==> src/rtl/dispatch_pkg.sv <==
// rtl/dispatch_pkg.sv - shared constants and helper functions for the N-port dispatcher
package dispatch_pkg;

  localparam int STATS_W = 16;

  // Ceiling log2 for elaboration-time sizing; returns 0 for value <= 1.
  function automatic int clog2(input int value);
    int r;
    r = 0;
    for (int i = 0; i < 31; i++) begin
      if ((1 << i) < value) r = i + 1;
    end
    return r;
  endfunction

  // Route field of a word: everything above the payload bits.
  function automatic logic [31:0] route_of(input logic [31:0] word, input int main_size);
    return word >> main_size;
  endfunction

endpackage

==> src/rtl/pcie_dispatch_n_if.sv <==
// rtl/pcie_dispatch_n_if.sv - ingress/egress handshake bundle of the N-port dispatcher
interface pcie_dispatch_n_if #(
  parameter int DATA_SIZE = 10,
  parameter int MAIN_SIZE = 8,
  parameter int NUM_PORTS = 4
);

  logic [DATA_SIZE-1:0]           in_data;
  logic                           in_valid;
  logic                           in_ready;
  logic [NUM_PORTS*MAIN_SIZE-1:0] out_data;
  logic [NUM_PORTS-1:0]           out_valid;
  logic [NUM_PORTS-1:0]           out_ready;
  logic [NUM_PORTS-1:0]           fifo_full;
  logic                           error_route;

  // Upstream producer and downstream consumers as seen from outside.
  modport master (
    output in_data, in_valid, out_ready,
    input  in_ready, out_data, out_valid, fifo_full, error_route
  );

  // The dispatcher itself.
  modport slave (
    input  in_data, in_valid, out_ready,
    output in_ready, out_data, out_valid, fifo_full, error_route
  );

endinterface

==> src/rtl/dispatch_fifo.sv <==
// rtl/dispatch_fifo.sv - show-ahead per-destination FIFO with registered full flag
module dispatch_fifo
  import dispatch_pkg::*;
#(
  parameter int MAIN_SIZE  = 8,
  parameter int FIFO_DEPTH = 4
) (
  input  logic                 clk,
  input  logic                 reset,
  input  logic                 push,
  input  logic [MAIN_SIZE-1:0] din,
  input  logic                 pop,
  output logic [MAIN_SIZE-1:0] dout,
  output logic                 valid,
  output logic                 full
);

  localparam int AW = clog2(FIFO_DEPTH);
  localparam int PW = AW + 1;

  logic [MAIN_SIZE-1:0] mem_q [FIFO_DEPTH];
  logic [PW-1:0]        wr_ptr_q, wr_ptr_d;
  logic [PW-1:0]        rd_ptr_q, rd_ptr_d;
  logic                 full_q, full_d;
  logic                 empty;
  logic                 do_push;
  logic                 do_pop;

  assign empty   = (wr_ptr_q == rd_ptr_q);
  assign do_pop  = pop && !empty;
  // Upstream already stalls on full; the guard keeps a stray push from corrupting the head.
  assign do_push = push && !full_q;

  // Next pointers and the full flag they imply, so full is a plain register.
  always_comb begin
    wr_ptr_d = wr_ptr_q + PW'(do_push);
    rd_ptr_d = rd_ptr_q + PW'(do_pop);
    full_d   = (wr_ptr_d[PW-1] != rd_ptr_d[PW-1]) &&
               (wr_ptr_d[AW-1:0] == rd_ptr_d[AW-1:0]);
  end

  // Pointer and flag state; in-flight words are dropped by clearing the pointers.
  always_ff @(posedge clk or negedge reset) begin
    if (!reset) begin
      wr_ptr_q <= '0;
      rd_ptr_q <= '0;
      full_q   <= 1'b0;
    end else begin
      wr_ptr_q <= wr_ptr_d;
      rd_ptr_q <= rd_ptr_d;
      full_q   <= full_d;
    end
  end

  // Storage array; contents are left as-is across reset.
  always_ff @(posedge clk) begin
    if (do_push) mem_q[wr_ptr_q[AW-1:0]] <= din;
  end

  assign valid = !empty;
  assign full  = full_q;
  // Mask stale memory so consumers see zero whenever nothing is queued.
  assign dout  = valid ? mem_q[rd_ptr_q[AW-1:0]] : '0;

endmodule

==> src/rtl/pcie_dispatch_n.sv <==
// rtl/pcie_dispatch_n.sv - route-decoded N-port dispatcher; DISPATCH_STATS_EN adds per-port packet counters
module pcie_dispatch_n
  import dispatch_pkg::*;
#(
  parameter int DATA_SIZE  = 10,
  parameter int MAIN_SIZE  = 8,
  parameter int NUM_PORTS  = 4,
  parameter int FIFO_DEPTH = 4
) (
  input  logic                         clk,
  input  logic                         reset,
  pcie_dispatch_n_if.slave             bus
`ifdef DISPATCH_STATS_EN
  ,
  output logic [NUM_PORTS*STATS_W-1:0] pkt_count
`endif
);

  localparam int RW = DATA_SIZE - MAIN_SIZE;

  logic [RW-1:0]                  dest;
  logic                           legal;
  logic                           sel_full;
  logic                           accept;
  logic [NUM_PORTS-1:0]           push_vec;
  logic [NUM_PORTS-1:0]           full_w;
  logic [NUM_PORTS-1:0]           valid_w;
  logic [NUM_PORTS*MAIN_SIZE-1:0] data_w;
  logic                           err_q, err_d;

  assign dest   = RW'(route_of(32'(bus.in_data), MAIN_SIZE));
  assign legal  = (32'(dest) < 32'(NUM_PORTS));
  // Illegal routes are always taken so they can be dropped and flagged.
  assign bus.in_ready = !legal || !sel_full;
  assign accept = bus.in_valid && bus.in_ready;

  // Full flag of the addressed port and the one-hot push; a loop avoids indexing past NUM_PORTS.
  always_comb begin
    sel_full = 1'b0;
    push_vec = '0;
    for (int p = 0; p < NUM_PORTS; p++) begin
      if (32'(dest) == 32'(p)) begin
        sel_full    = full_w[p];
        push_vec[p] = accept && legal;
      end
    end
  end

  genvar gp;
  generate
    for (gp = 0; gp < NUM_PORTS; gp++) begin : g_port
      dispatch_fifo #(
        .MAIN_SIZE  (MAIN_SIZE),
        .FIFO_DEPTH (FIFO_DEPTH)
      ) u_fifo (
        .clk   (clk),
        .reset (reset),
        .push  (push_vec[gp]),
        .din   (bus.in_data[MAIN_SIZE-1:0]),
        .pop   (bus.out_ready[gp]),
        .dout  (data_w[gp*MAIN_SIZE +: MAIN_SIZE]),
        .valid (valid_w[gp]),
        .full  (full_w[gp])
      );
    end
  endgenerate

  assign bus.out_data  = data_w;
  assign bus.out_valid = valid_w;
  assign bus.fifo_full = full_w;

  assign err_d = accept && !legal;

  // One-cycle error pulse per dropped word.
  always_ff @(posedge clk or negedge reset) begin
    if (!reset) err_q <= 1'b0;
    else        err_q <= err_d;
  end

  assign bus.error_route = err_q;

`ifdef DISPATCH_STATS_EN
  logic [STATS_W-1:0] cnt_q [NUM_PORTS];
  logic [STATS_W-1:0] cnt_d [NUM_PORTS];

  // Count legal accepts per port; the counter wraps naturally at 16 bits.
  always_comb begin
    for (int p = 0; p < NUM_PORTS; p++) begin
      cnt_d[p] = cnt_q[p] + STATS_W'(push_vec[p]);
    end
  end

  // Counters are cleared only by reset.
  always_ff @(posedge clk or negedge reset) begin
    if (!reset) begin
      for (int p = 0; p < NUM_PORTS; p++) cnt_q[p] <= '0;
    end else begin
      for (int p = 0; p < NUM_PORTS; p++) cnt_q[p] <= cnt_d[p];
    end
  end

  genvar gc;
  generate
    for (gc = 0; gc < NUM_PORTS; gc++) begin : g_cnt
      assign pkt_count[gc*STATS_W +: STATS_W] = cnt_q[gc];
    end
  endgenerate
`endif

endmodule

==> src/flat_wrapper.sv <==
// flat-port wrapper written by rule: the top's interface ports become plain ports
module pcie_dispatch_n_flat import dispatch_pkg::*;
#(
  parameter int DATA_SIZE  = 10,
  parameter int MAIN_SIZE  = 8,
  parameter int NUM_PORTS  = 4,
  parameter int FIFO_DEPTH = 4
)
  (clk, reset, bus_in_data, bus_in_valid, bus_out_ready, bus_in_ready, bus_out_data, bus_out_valid, bus_fifo_full, bus_error_route);
  pcie_dispatch_n_if #(.DATA_SIZE(DATA_SIZE), .MAIN_SIZE(MAIN_SIZE), .NUM_PORTS(NUM_PORTS)) bus_i ();
  input  logic clk;
  input  logic reset;
  input wire logic [$bits(bus_i.in_data)-1:0] bus_in_data;
  input wire logic [$bits(bus_i.in_valid)-1:0] bus_in_valid;
  input wire logic [$bits(bus_i.out_ready)-1:0] bus_out_ready;
  output wire logic [$bits(bus_i.in_ready)-1:0] bus_in_ready;
  output wire logic [$bits(bus_i.out_data)-1:0] bus_out_data;
  output wire logic [$bits(bus_i.out_valid)-1:0] bus_out_valid;
  output wire logic [$bits(bus_i.fifo_full)-1:0] bus_fifo_full;
  output wire logic [$bits(bus_i.error_route)-1:0] bus_error_route;
  assign bus_i.in_data = bus_in_data;
  assign bus_i.in_valid = bus_in_valid;
  assign bus_i.out_ready = bus_out_ready;
  assign bus_in_ready = bus_i.in_ready;
  assign bus_out_data = bus_i.out_data;
  assign bus_out_valid = bus_i.out_valid;
  assign bus_fifo_full = bus_i.fifo_full;
  assign bus_error_route = bus_i.error_route;
  pcie_dispatch_n #(.DATA_SIZE(DATA_SIZE), .MAIN_SIZE(MAIN_SIZE), .NUM_PORTS(NUM_PORTS), .FIFO_DEPTH(FIFO_DEPTH)) u_core (.clk(clk), .reset(reset), .bus(bus_i));
endmodule
==> config.mk <==
export PLATFORM = ihp-sg13g2
export DESIGN_NAME = pcie_dispatch_n_flat
export DESIGN_NICKNAME = d
export VERILOG_FILES = /design/src/rtl/dispatch_pkg.sv /design/src/rtl/pcie_dispatch_n_if.sv /design/src/rtl/dispatch_fifo.sv /design/src/rtl/pcie_dispatch_n.sv /design/src/flat_wrapper.sv
export SDC_FILE = /design/constraint.sdc
export NUM_CORES = 1
export LEC_CHECK = 0
export ABC_CLOCK_PERIOD_IN_PS = 1220
export BUFFER_PORTS_ARGS = -buffer_cell sg13g2_buf_4
export CAP_MARGIN = 20
export CORE_MARGIN = 25
export CORE_UTILIZATION = 54
export DETAILED_ROUTE_END_ITERATION = 10
export PLACE_DENSITY = 0.76
export SETUP_SLACK_MARGIN = 0.2
export SYNTH_ARGS = -nofsm -noshare
export SYNTH_HDL_FRONTEND = slang
export SYNTH_SLANG_ARGS = --single-unit
==> constraint.sdc <==
create_clock -name clk -period 1.22 [get_ports clk]
set_input_delay 0.122 -clock clk [delete_from_list [all_inputs] [get_ports clk]]
set_output_delay 0.122 -clock clk [all_outputs]
set_load 0.005 [all_outputs]
==> results of run 1 <==
[power by group]
part           switching [mW]  total (mW)  internal, mW
registers               0.964        11.4          10.4
logic                    4.57        11.8          7.21
clock network            1.80        5.71          3.91
total                    7.34        28.9          21.5
[tightest hold or removal path, cell delays in order]
cell and delay (ns):
buf_4 0.07, nand3_1 0.07, buf_1 0.10, o21ai_1 0.07
[registers in the layout, summed over array words and instances (netlist names)]
signal	cells
u_core.g_port.u_fifo.rd_ptr_q	12
u_core.g_port.u_fifo.mem_q	128
u_core.g_port.u_fifo.wr_ptr_q	12
u_core.g_port.u_fifo.full	4
[per-layer routing]
metal / track usage (%) / vias to the layer above / part of all wire (%)
Metal1: - / 3037 / -
Metal2: 23.9 / 2994 / 55
Metal3: 12.8 / 297 / 38
Metal4: 0.649 / 2 / 6.8
Metal5: 0 / - / 0.061
[what timing repair did]
action | in CTS | in global routing
gates resized for setup | 125 | 59
pin swaps | 36 | 34
endpoints found under the setup margin | 151 | 155
setup buffers | 62 | 35
endpoints found under the hold margin | 28 | 0
hold buffers | 10 | 0
[final cells by class]
class | instances | area (um^2)
flip-flops and latches | 156 | 7680
multi-input cells | 395 | 6070
fillers | 880 | 5740
repair buffers | 268 | 3660
clock buffers | 50 | 1510
tie cells | 129 | 936
inverters | 18 | 138
clock inverters | 4 | 21.8
[cells in the final DEF (no fill, tap or decap), types with 26 or more instances in the layout]
master,instances
dfrbpq_1,135
mux2_1,130
buf_8,78
and2_1,41
buf_2,38
tiehi,128
buf_4,60
mux4_1,32
buf_1,106
xnor2_1,26
buf_16,26
[final timing paths]
| path | startpoint | to | slack [ns] | cells past startpoint |
|---|---|---|---|---|
| worst max-delay path | u_core.g_port[0].u_fifo.wr_ptr_q[0] | u_core.g_port[0].u_fifo.full | -0.26 | 9 |
| worst min-delay path | bus_out_ready[0] | u_core.g_port[0].u_fifo.rd_ptr_q[2] | 0.09 | 4 |
| worst max register to register | u_core.g_port[0].u_fifo.wr_ptr_q[0] | u_core.g_port[0].u_fifo.full | -0.26 | 9 |
| worst min register to register | u_core.g_port[0].u_fifo.rd_ptr_q[2] | u_core.g_port[0].u_fifo.rd_ptr_q[2] | 0.31 | 2 |
| max in group asynchronous | reset | u_core.g_port[3].u_fifo.wr_ptr_q[1] | 0.49 | 3 |
| min in group asynchronous | reset | u_core.g_port[2].u_fifo.rd_ptr_q[0] | 0.38 | 2 |
[kinds of logic (layout without fill, tap and decap cells)]
group	Yosys count	after routing	synth area share [%]
AO/OA/AOI/OAI	45	45	3.31
XOR/XNOR	30	30	3.04
buffers and inverters	94	340	5.19
flip-flops	156	156	53.3
multiplexers	162	162	24.9
other	2	129	0.101
AND/OR/NAND/NOR	158	158	10.1
[stage by stage]
stage	instance area (um^2)	cells	utilization (%)	worst slack, ns	hold WS, ns
floorplan	15400	774	-	0.00250	0.219
CTS	19300	985	75.0	-0.142	0.0292
finish	20000	1020	77.7	-0.259	0.0935
global route	20000	1020	77.7	-0.371	0.0804
detailed placement	16500	859	63.9	-0.106	0.279
global placement	16500	859	63.9	0.0109	0.279
==> flow_summary_export.csv, run 1 <==
group,metric,value,unit
synthesis,syn_avg_cell_area,22.2,um^2
sta,post-route-period-util,121,%
placed_design,dp_hpwl,20100,um
routing,drt-wirelength-per-cell,32.2,um
floorplanning,die-area,0.0454,mm^2
synthesis,synth_area_leader_cell,"dfrbpq_1",
sta,finalHoldViolCount,0,
power,peakVddDrop,35900,uV
final_layout,syn_to_final_growth,39.5,%
final_layout,nets,1034,
floorplanning,core_area,0.0258,mm^2
routing,drt-initial-drc-count,397,
min_path,hp-class,"primary input to flip-flop",
run_status,outcome,"complete, but fails checks",
setup_path,path_max_fanout,6,
clocking,cts.sinks,156,
sta,finalClockSkew,0.00549,ns
routing,remaining_drc_errors,0,
setup_path,cp_top_family,"simple AND/OR/NAND/NOR gates",
grt,grt_remaining_overflow,0,
routing,avgViaCountPerCell,6.21,
final_layout,drive_above_1_share,26.0,%
floorplanning,die_y,213,um
power,power_density,1440,mW/mm^2
final_layout,antennaDiodeCount,0,
setup_path,crit_required,1.48,ns
sta,period_needed,1.48,ns
floorplanning,io_pins,59,
synthesis,yosysMostFrequentCell,"dfrbpq_1",
clocking,clk_path_buf_depth,3,
setup_path,worstSetupStartpointType,"flip-flop",
sta,maxSlewViolCount,0,
sta,finalSetupTns,-5.42,ns
placed_design,place.gp.congestion,0.502,
floorplanning,num_tap_cells,0,
synthesis,synthTopCellsByArea,"dfrbpq_1 53%, mux2_1 16%, mux4_1 8.5%, and2_1 3.2%, buf_1 2.8%",
floorplanning,dieWidth,213,um
synthesis,synth.yosys.seq_area_share,53.3,%
synthesis,netlist_area,0.0143,mm^2
clocking,cts.clk_slew.worst_paths,0.03,ns
synthesis,yosysWarningCount,1,
clocking,cts-buffers-inserted,49,
setup_path,crit_chain,"xnor2_1, nand3_1, buf_1, buf_1, a221oi_1, buf_2, or4_1, nand4_1, a21o_1",
floorplanning,rows,42,
setup_path,slowest_delay,0.20,ns
run,max_cap_violations,0,
sta,drv_fanout,1,
setup_path,cpMostUsedCell,"buf_1",
sta,setup_ws,-0.259,ns
sta,rsz0062_at_grt,"yes",
synthesis,syn_inst,647,
run_status,violations,"max-fanout violations, negative setup slack",
sta,setup-violations-final,40,
routing,dr.pass1.iters,5,
setup_path,cp.buffers_inverters,3,
clocking,clk_latency,0.38,ns
grt,grt_pass1_vias,6336,
grt,grt_pass1_wl,46400,um
grt,grt.total_usage,8.99,%
setup_path,critPathKind,"flip-flop to flip-flop",
power,finalPower,28.9,mW
power,power.leakage,571,nW
synthesis,synth_top_area_share,53.3,%
floorplanning,initial_utilization,55.7,%
routing,ant_nets,0,
setup_path,cp_data_arrival_time,1.74,ns
clocking,cts-htree-levels,5,
synthesis,synth_cell_type_count,35,
routing,wl,32900,um
sta,tightest_slew,0.273,ns
sta,slew_headroom,89.1,%
placed_design,port_buffers,57,
sta,timing.fmax,676,MHz
routing,dr_wl_metal3,12600,um
setup_path,crit_path_end_kind,"flip-flop",
clocking,clockRootBuffer,"buf_8",
grt,grt_max_degree,17,
synthesis,yosys_most_used_dff,"dfrbpq_1",
routing,wl_metal2,18000,um
clocking,tritoncts,"built",
routing,metal4WireLength,2240,um
synthesis,synth_seq_cells,156,
synthesis,yosys-top-cells-count,"156 x dfrbpq_1, 130 x mux2_1, 55 x buf_1",
setup_path,crit_slowest_cell,"dfrbpq_1",
grt,antenna_found_initial,0,
routing,vias,6330,
Power figures use the tool's default switching activity.
==> run 2, diff against run 1 <==
ABC_AREA = 1   (was not set)
ABC_CLOCK_PERIOD_IN_PS = 1700   (was 1220)
CORE_UTILIZATION = 60   (was 54)
PLACE_DENSITY = 0.8   (was 0.76)
clock period = 1.7 ns   (was 1.22 ns; I/O delays follow)
==> run 2 against run 1 <==
The run ends with max-fanout violations unresolved. Register-to-register slack gained 0.53 ns. Non-clock buffer count is 106 lower. Clock power fell by 30%. Wire length down 21%. Sequential power fell by 29%. Fmax grew 3.4%. Via count increased by 0.74%. Sequential share of layout area is 5.1 points higher. Synthesized area shrank 1.9%. Critical path depth up 1. Die area down 9.0%. Critical endpoint is now u_core.g_port[3].u_fifo.mem_q[0][6]. Largest cell class unchanged. Highest routed layer is now Metal4.
==> flow_summary_export.csv, run 2 <==
group,metric,value,unit
final_layout,drive_above_1_share,14.3,%
sta,timing.fmax,699,MHz
routing,dr.pass1.iters,4,
run_status,outcome,"complete, but fails checks",
grt,grt_max_degree,17,
sta,period_needed,1.43,ns
power,p_clk_share,23.5,%
synthesis,muxShareOfSynthArea,4.13,%
routing,drt-wirelength-per-cell,22.7,um
final_layout,multiInputGateArea,0.00529,mm^2
power,finalPower,17.1,mW
sta,setup-violations-final,0,
floorplanning,core_area,0.0231,mm^2
setup_path,crit_path_end_kind,"flip-flop",
power,peakVddDrop,24100,uV
clocking,cts-buffers-inserted,49,
power,p_sw,4.41,mW
sta,drv_fanout,1,
routing,remaining_drc_errors,0,
sta,slew_headroom,89.1,%
placed_design,place.gp.congestion,0.521,
placed_design,dp_hpwl,18900,um
synthesis,syn_inst,876,
sta,finalClockSkew,0.00485,ns
routing,ant_nets,0,
clocking,clk_path_buf_depth,3,
placed_design,port_buffers,57,
grt,grt_remaining_overflow,0,
final_layout,antennaDiodeCount,0,
floorplanning,initial_utilization,61.0,%
synthesis,synth-compound-area-share,13.6,%
synthesis,synth_top_area_share,54.3,%
routing,wl,26000,um
setup_path,cp_data_arrival_time,1.67,ns
synthesis,yosys-top-cells-count,"164 x nand2_1, 156 x dfrbpq_1, 144 x o21ai_1",
clocking,cts.clk_slew.worst_paths,0.03,ns
final_layout,nets,1158,
power,p_int,12.7,mW
synthesis,synth-simple-area-share,17.1,%
power,swShare,25.8,%
floorplanning,rows,40,
final_layout,syn_to_final_growth,25.2,%
routing,wl_metal2,13800,um
routing,dr_wl_metal3,11100,um
synthesis,synth_comb_area_leader,"simple AND/OR/NAND/NOR gates",
clocking,tritoncts,"built",
final_layout,largest_reg_flops,128,
clocking,cts-htree-levels,5,
setup_path,crit_required,1.94,ns
setup_path,critPathKind,"flip-flop to flip-flop",
floorplanning,dieWidth,203,um
grt,grt_pass1_wl,40300,um
floorplanning,die_y,203,um
final_layout,fillCellCount,952,
sta,finalHoldViolCount,0,
grt,grt.total_usage,8.29,%
sta,finalSetupTns,0,ns
synthesis,synth.yosys.seq_area_share,54.3,%
setup_path,cp-startpoint,"u_core.g_port[1].u_fifo.full",
sta,tightest_slew,0.273,ns
clocking,clockRootBuffer,"buf_8",
setup_path,reg2reg_from,"u_core.g_port[1].u_fifo.full",
floorplanning,io_pins,59,
synthesis,yosysMostFrequentCell,"nand2_1",
min_path,hp-class,"primary input to flip-flop",
synthesis,netlist_area,0.0141,mm^2
synthesis,synth_seq_cells,156,
power,power_density,973,mW/mm^2
synthesis,yosysWarningCount,1,
sta,post-route-period-util,84.2,%
sta,maxSlewViolCount,0,
synthesis,yosys_most_used_dff,"dfrbpq_1",
routing,metal4WireLength,1020,um
floorplanning,die-area,0.0413,mm^2
synthesis,synth_area_leader_cell,"dfrbpq_1",
synthesis,synth_cell_type_count,24,
clocking,clk_latency,0.37,ns
clocking,cts.sinks,156,
final_layout,mostFrequentLayoutCells,"162 x nand2_1, 152 x dfrbpq_1, 144 x o21ai_1",
routing,avgViaCountPerCell,5.58,
grt,antenna_found_initial,0,
sta,rsz0062_at_grt,"yes",
synthesis,syn_avg_cell_area,16.1,um^2
setup_path,path_max_fanout,8,
run,max_cap_violations,0,
power,combPwrFrac,29.5,%
setup_path,rrSetupSlack,0.27,ns
floorplanning,num_tap_cells,0,
synthesis,synthTopCellsByArea,"dfrbpq_1 54%, o21ai_1 9.3%, nand2_1 8.5%, mux2_1 4.1%, a21oi_1 3.1%",
synthesis,synth_xor_area_share,2.68,%
run_status,violations,"max-fanout violations",
setup_path,worstSetupStartpointType,"flip-flop",
power,power.leakage,476,nW
routing,drt-initial-drc-count,294,
final_layout,seqCellArea,0.00765,mm^2
grt,grt_pass1_vias,6216,
routing,vias,6377,
power,seqPwrFrac,47.1,%
min_path,hp-start,"bus_out_ready[1]",
final_layout,layout.cells.most_common,"nand2_1",
run 2: changes by cell type in the layout (fill, tap and decap cells not counted), moves of 38 or more:
cell and change:
inv_1 +61, mux2_1 -98, buf_8 -42, nand2_1 +147, and2_1 -41, o21ai_1 +124
a21oi_1 +38
run 2: area by class of cell:
type	instances	share of cell area [%]
Sequential cell	156	43.4
Clock buffer	49	8.54
Tie cell	129	5.32
Inverter	78	2.48
Clock inverter	4	0.124
Multi-Input combinational cell	565	30.0
Timing Repair Buffer	162	10.1
run 2: metal layers:
metal | share of wire [%] | track usage (%) | vias to the layer above
Metal1 | - | - | 3390
Metal2 | 53 | 21.3 | 2810
Metal3 | 43 | 12.8 | 177
Metal4 | 3.9 | 0.0423 | 0
Metal5 | 0 | 0 | -
run 2: worst max-delay path, stage by stage (launching register included):
cell and delay, ns:
dfrbpq_1 0.20, nand3_1 0.07, nand2_2 0.06, nor2_2 0.15, nand3_1 0.16, inv_1 0.07, nand3_1 0.13, buf_4 0.12
buf_4 0.07, buf_1 0.13, o21ai_1 0.12
run 2: power groups by stage:
stage	logic, mW	registers (mW)	clock network (mW)
4_1_cts	4.89	8.04	4.04
3_3_place_gp	4.60	8.03	0
2_1_floorplan	3.16	7.74	0
6_report	5.05	8.06	4.02
3_5_place_dp	4.74	8.06	0
5_1_grt	5.63	8.19	4.23
run 2: through the flow:
step / cells / hold slack [ns] / cell area (um^2) / worst slack (ns) / util, %
6_report: 1143 / 0.0547 / 17600 / 0.269 / 76.3
4_1_cts: 1120 / 0.0373 / 17300 / 0.197 / 75.0
3_3_place_gp: 1063 / 0.277 / 15700 / 0.292 / 68.0
5_1_grt: 1143 / 0.0376 / 17600 / 0.181 / 76.3
3_5_place_dp: 1064 / 0.280 / 15700 / 0.130 / 68.1
2_1_floorplan: 1003 / 0.265 / 15000 / 0.609 / -
run 2: worst paths after layout:
| kind | to | depth (start not counted) |
|---|---|---|
| max | u_core.g_port[3].u_fifo.mem_q[0][6] | 10 |
| max in group asynchronous | u_core.g_port[1].u_fifo.full | 3 |
| min reg2reg | u_core.g_port[3].u_fifo.mem_q[0][7] | 2 |
| min | u_core.g_port[1].u_fifo.rd_ptr_q[1] | 3 |
| max reg2reg | u_core.g_port[3].u_fifo.mem_q[0][6] | 10 |
| min in group asynchronous | u_core.g_port[3].u_fifo.rd_ptr_q[2] | 2 |
run 2: logic make-up after synthesis:
logic type             Yosys count
other                            2
AO/OA/AOI/OAI                  208
multiplexers                    32
AND/OR/NAND/NOR                299
buffers and inverters          153
flip-flops                     156
XOR/XNOR                        26
run 2: repair_timing:
| item | CTS | global route |
|---|---|---|
| hold buffers | 1 | 0 |
| endpoints found under the setup margin | 32 | 61 |
| resized for setup | 19 | 23 |
| pin swaps | 1 | 4 |
| endpoints found under the hold margin | 4 | 0 |
| setup buffers | 2 | 23 |
==> run 3, diff against run 2 <==
ABC_CLOCK_PERIOD_IN_PS = 1360   (was 1700)
clock period = 1.36 ns   (was 1.7 ns; I/O delays follow)
==> run 3 against run 2 <==
Via count grew 26%. Critical endpoint is now u_core.g_port[2].u_fifo.full. Non-clock buffer count grew 72. Combinational power grew 88%. Die area is the same. Critical path depth grew 1. Worst hold slack lost 0.019 ns. Highest routed layer is now Metal5. Cell count grew 6.3%. First-iteration DRC count grew to 3.0 times the previous value. Largest power group unchanged. The flow finishes with violations (max-fanout violations, negative setup slack). Critical path type unchanged. Global-route usage grew 1.5 points.
==> flow_summary_export.csv, run 3 (synthesis gave the netlist of run 2 again) <==
group,metric,value,unit
run_status,outcome,"complete, but fails checks",
run_status,violations,"max-fanout violations, negative setup slack",
setup_path,crit_chain,"nand2_2, nand2_2, nor2_2, buf_2, buf_1, nand4_1, nand2_1, nand2_1, nand2_1, nand3_1, nor2_1",
min_path,hp-class,"primary input to flip-flop",
routing,avgViaCountPerCell,6.61,
power,peakVddDrop,28300,uV
final_layout,largest_reg_flops,128,
clocking,cts.clk_slew.worst_paths,0.03,ns
power,p_sw,7.33,mW
clocking,clk_path_buf_depth,3,
clocking,cts-htree-levels,5,
sta,timing.fmax,669,MHz
final_layout,antennaDiodeCount,0,
setup_path,crit_required,1.60,ns
final_layout,nets,1230,
floorplanning,dieWidth,203,um
sta,setup_ws,-0.135,ns
routing,drt-initial-drc-count,875,
grt,grt_pass1_vias,6924,
floorplanning,die_y,203,um
sta,finalHoldViolCount,0,
routing,ant_nets,0,
routing,wl,39300,um
placed_design,dp.cells,1083,
sta,rsz0062_at_grt,"yes",
power,finalPower,25.0,mW
power,power_density,1220,mW/mm^2
final_layout,fin_cells,1215,
grt,grt.total_usage,9.79,%
setup_path,crit_path_end_kind,"flip-flop",
floorplanning,rows,40,
routing,remaining_drc_errors,0,
clocking,cts.sinks,156,
sta,tightest_slew,0.303,ns
grt,antenna_found_initial,0,
setup_path,cp_top_family,"simple AND/OR/NAND/NOR gates",
placed_design,port_buffers,57,
run,max_cap_violations,0,
clocking,clockRootBuffer,"buf_8",
setup_path,cp.buffers_inverters,2,
setup_path,critPathKind,"flip-flop to flip-flop",
clocking,cts-buffers-inserted,49,
floorplanning,io_pins,59,
floorplanning,core_area,0.0231,mm^2
power,combPwrFrac,37.9,%
placed_design,dp_hpwl,18800,um
final_layout,syn_to_final_growth,45.5,%
grt,grt_max_degree,17,
setup_path,path_max_fanout,5,
sta,maxSlewViolCount,0,
placed_design,place.gp.congestion,0.523,
power,p_int,17.7,mW
setup_path,slowest_delay,0.20,ns
sta,slew_headroom,87.9,%
setup_path,cpMostUsedCell,"nand2_1",
routing,vias,8028,
sta,period_needed,1.50,ns
power,p_clk_share,20.6,%
clocking,clk_latency,0.37,ns
floorplanning,die-area,0.0413,mm^2
power,power.leakage,411,nW
grt,grt_pass1_wl,47300,um
sta,setup-violations-final,18,
power,swShare,29.3,%
floorplanning,initial_utilization,61.0,%
setup_path,crit_slowest_cell,"dfrbpq_2",
placed_design,place_ws,-0.0354,ns
sta,finalClockSkew,0.00691,ns
final_layout,mostFrequentLayoutCells,"144 x o21ai_1, 136 x dfrbpq_1, 128 x tiehi",
routing,dr.pass1.iters,4,
clocking,tritoncts,"built",
final_layout,layout.cells.most_common,"o21ai_1",
floorplanning,num_tap_cells,0,
final_layout,drive_above_1_share,30.9,%
sta,post-route-period-util,110,%
power,seqPwrFrac,41.5,%
setup_path,cp_data_arrival_time,1.74,ns
routing,drt-wirelength-per-cell,32.4,um
final_layout,fillCellCount,562,
sta,drv_fanout,1,
grt,grt_remaining_overflow,0,
setup_path,worstSetupStartpointType,"flip-flop",
[run 3: changes by cell type in the layout (fill, tap and decap cells not counted), moves of 13 or more]
cell and change:
a21oi_1 -21, nand2_1 -60, buf_2 +14, dfrbpq_1 -16
nor2_1 -30, buf_1 -13, a21oi_2 +21, buf_16 +22
nor2_2 +30, dfrbpq_2 +16, buf_8 +65, buf_4 -19
nand2_2 +60
[run 3: power groups by stage]
stage	logic, mW	clock network (mW)	registers (mW)
4_1_cts	7.73	5.07	10.1
5_1_grt	10.1	5.33	10.5
3_5_place_dp	6.03	0	10.1
3_3_place_gp	5.86	0	10.0
2_1_floorplan	3.96	0	9.68
6_report	9.49	5.15	10.4
[run 3: worst paths after layout]
path                                                            end  slack (ns)  cells after the start                           startpoint
worst max-delay path                   u_core.g_port[2].u_fifo.full       -0.14                     11         u_core.g_port[0].u_fifo.full
min in group asynchronous       u_core.g_port[3].u_fifo.wr_ptr_q[1]        0.35                      2                                reset
worst min register to register  u_core.g_port[1].u_fifo.mem_q[1][4]        0.29                      2  u_core.g_port[1].u_fifo.mem_q[1][4]
max in group asynchronous       u_core.g_port[1].u_fifo.wr_ptr_q[2]        0.67                      3                                reset
worst min-delay path            u_core.g_port[1].u_fifo.rd_ptr_q[0]        0.04                      3                     bus_out_ready[1]
worst max register to register         u_core.g_port[2].u_fifo.full       -0.14                     11         u_core.g_port[0].u_fifo.full
[run 3: metal layers]
metal	GRT usage (%)	wire [um]	vias up
Metal1	-	-	3552
Metal2	26.1	20300	3869
Metal3	13.8	14800	599
Metal4	0.698	4200	8
Metal5	0	43	-
[run 3: layout make-up]
| class | count | area [um^2] | area share (%) |
|---|---|---|---|
| sequential | 156 | 7680 | 37.5 |
| timing repair buffer | 234 | 4120 | 20.1 |
| inverter | 78 | 486 | 2.38 |
| tie | 129 | 936 | 4.57 |
| multi-input combinational | 565 | 5730 | 28.0 |
| clock buffer | 49 | 1500 | 7.35 |
| clock inverter | 4 | 21.8 | 0.106 |
[run 3: tightest hold or removal path, cell delays in order]
cell	delay (ns)
buf_4	0.07
nand2_2	0.04
xnor2_1	0.11
[run 3: metrics by stage]
step	util [%]	hold WS [ns]	cell area, um^2	setup TNS [ns]
floorplan	-	0.233	15000	0
global placement	69.2	0.274	16000	0
detailed placement	69.2	0.278	16000	-0.210
CTS	83.0	0.00279	19200	0
global route	88.7	0.0218	20500	-5.62
finish	88.7	0.0355	20500	-0.594
[run 3: timing repair]
item / in CTS / in global routing
setup buffers: 51 / 24
hold endpoints to repair: 6 / 0
endpoints found under the setup margin: 147 / 175
hold buffers: 4 / 0
resized for setup: 212 / 147
pin swaps: 44 / 46
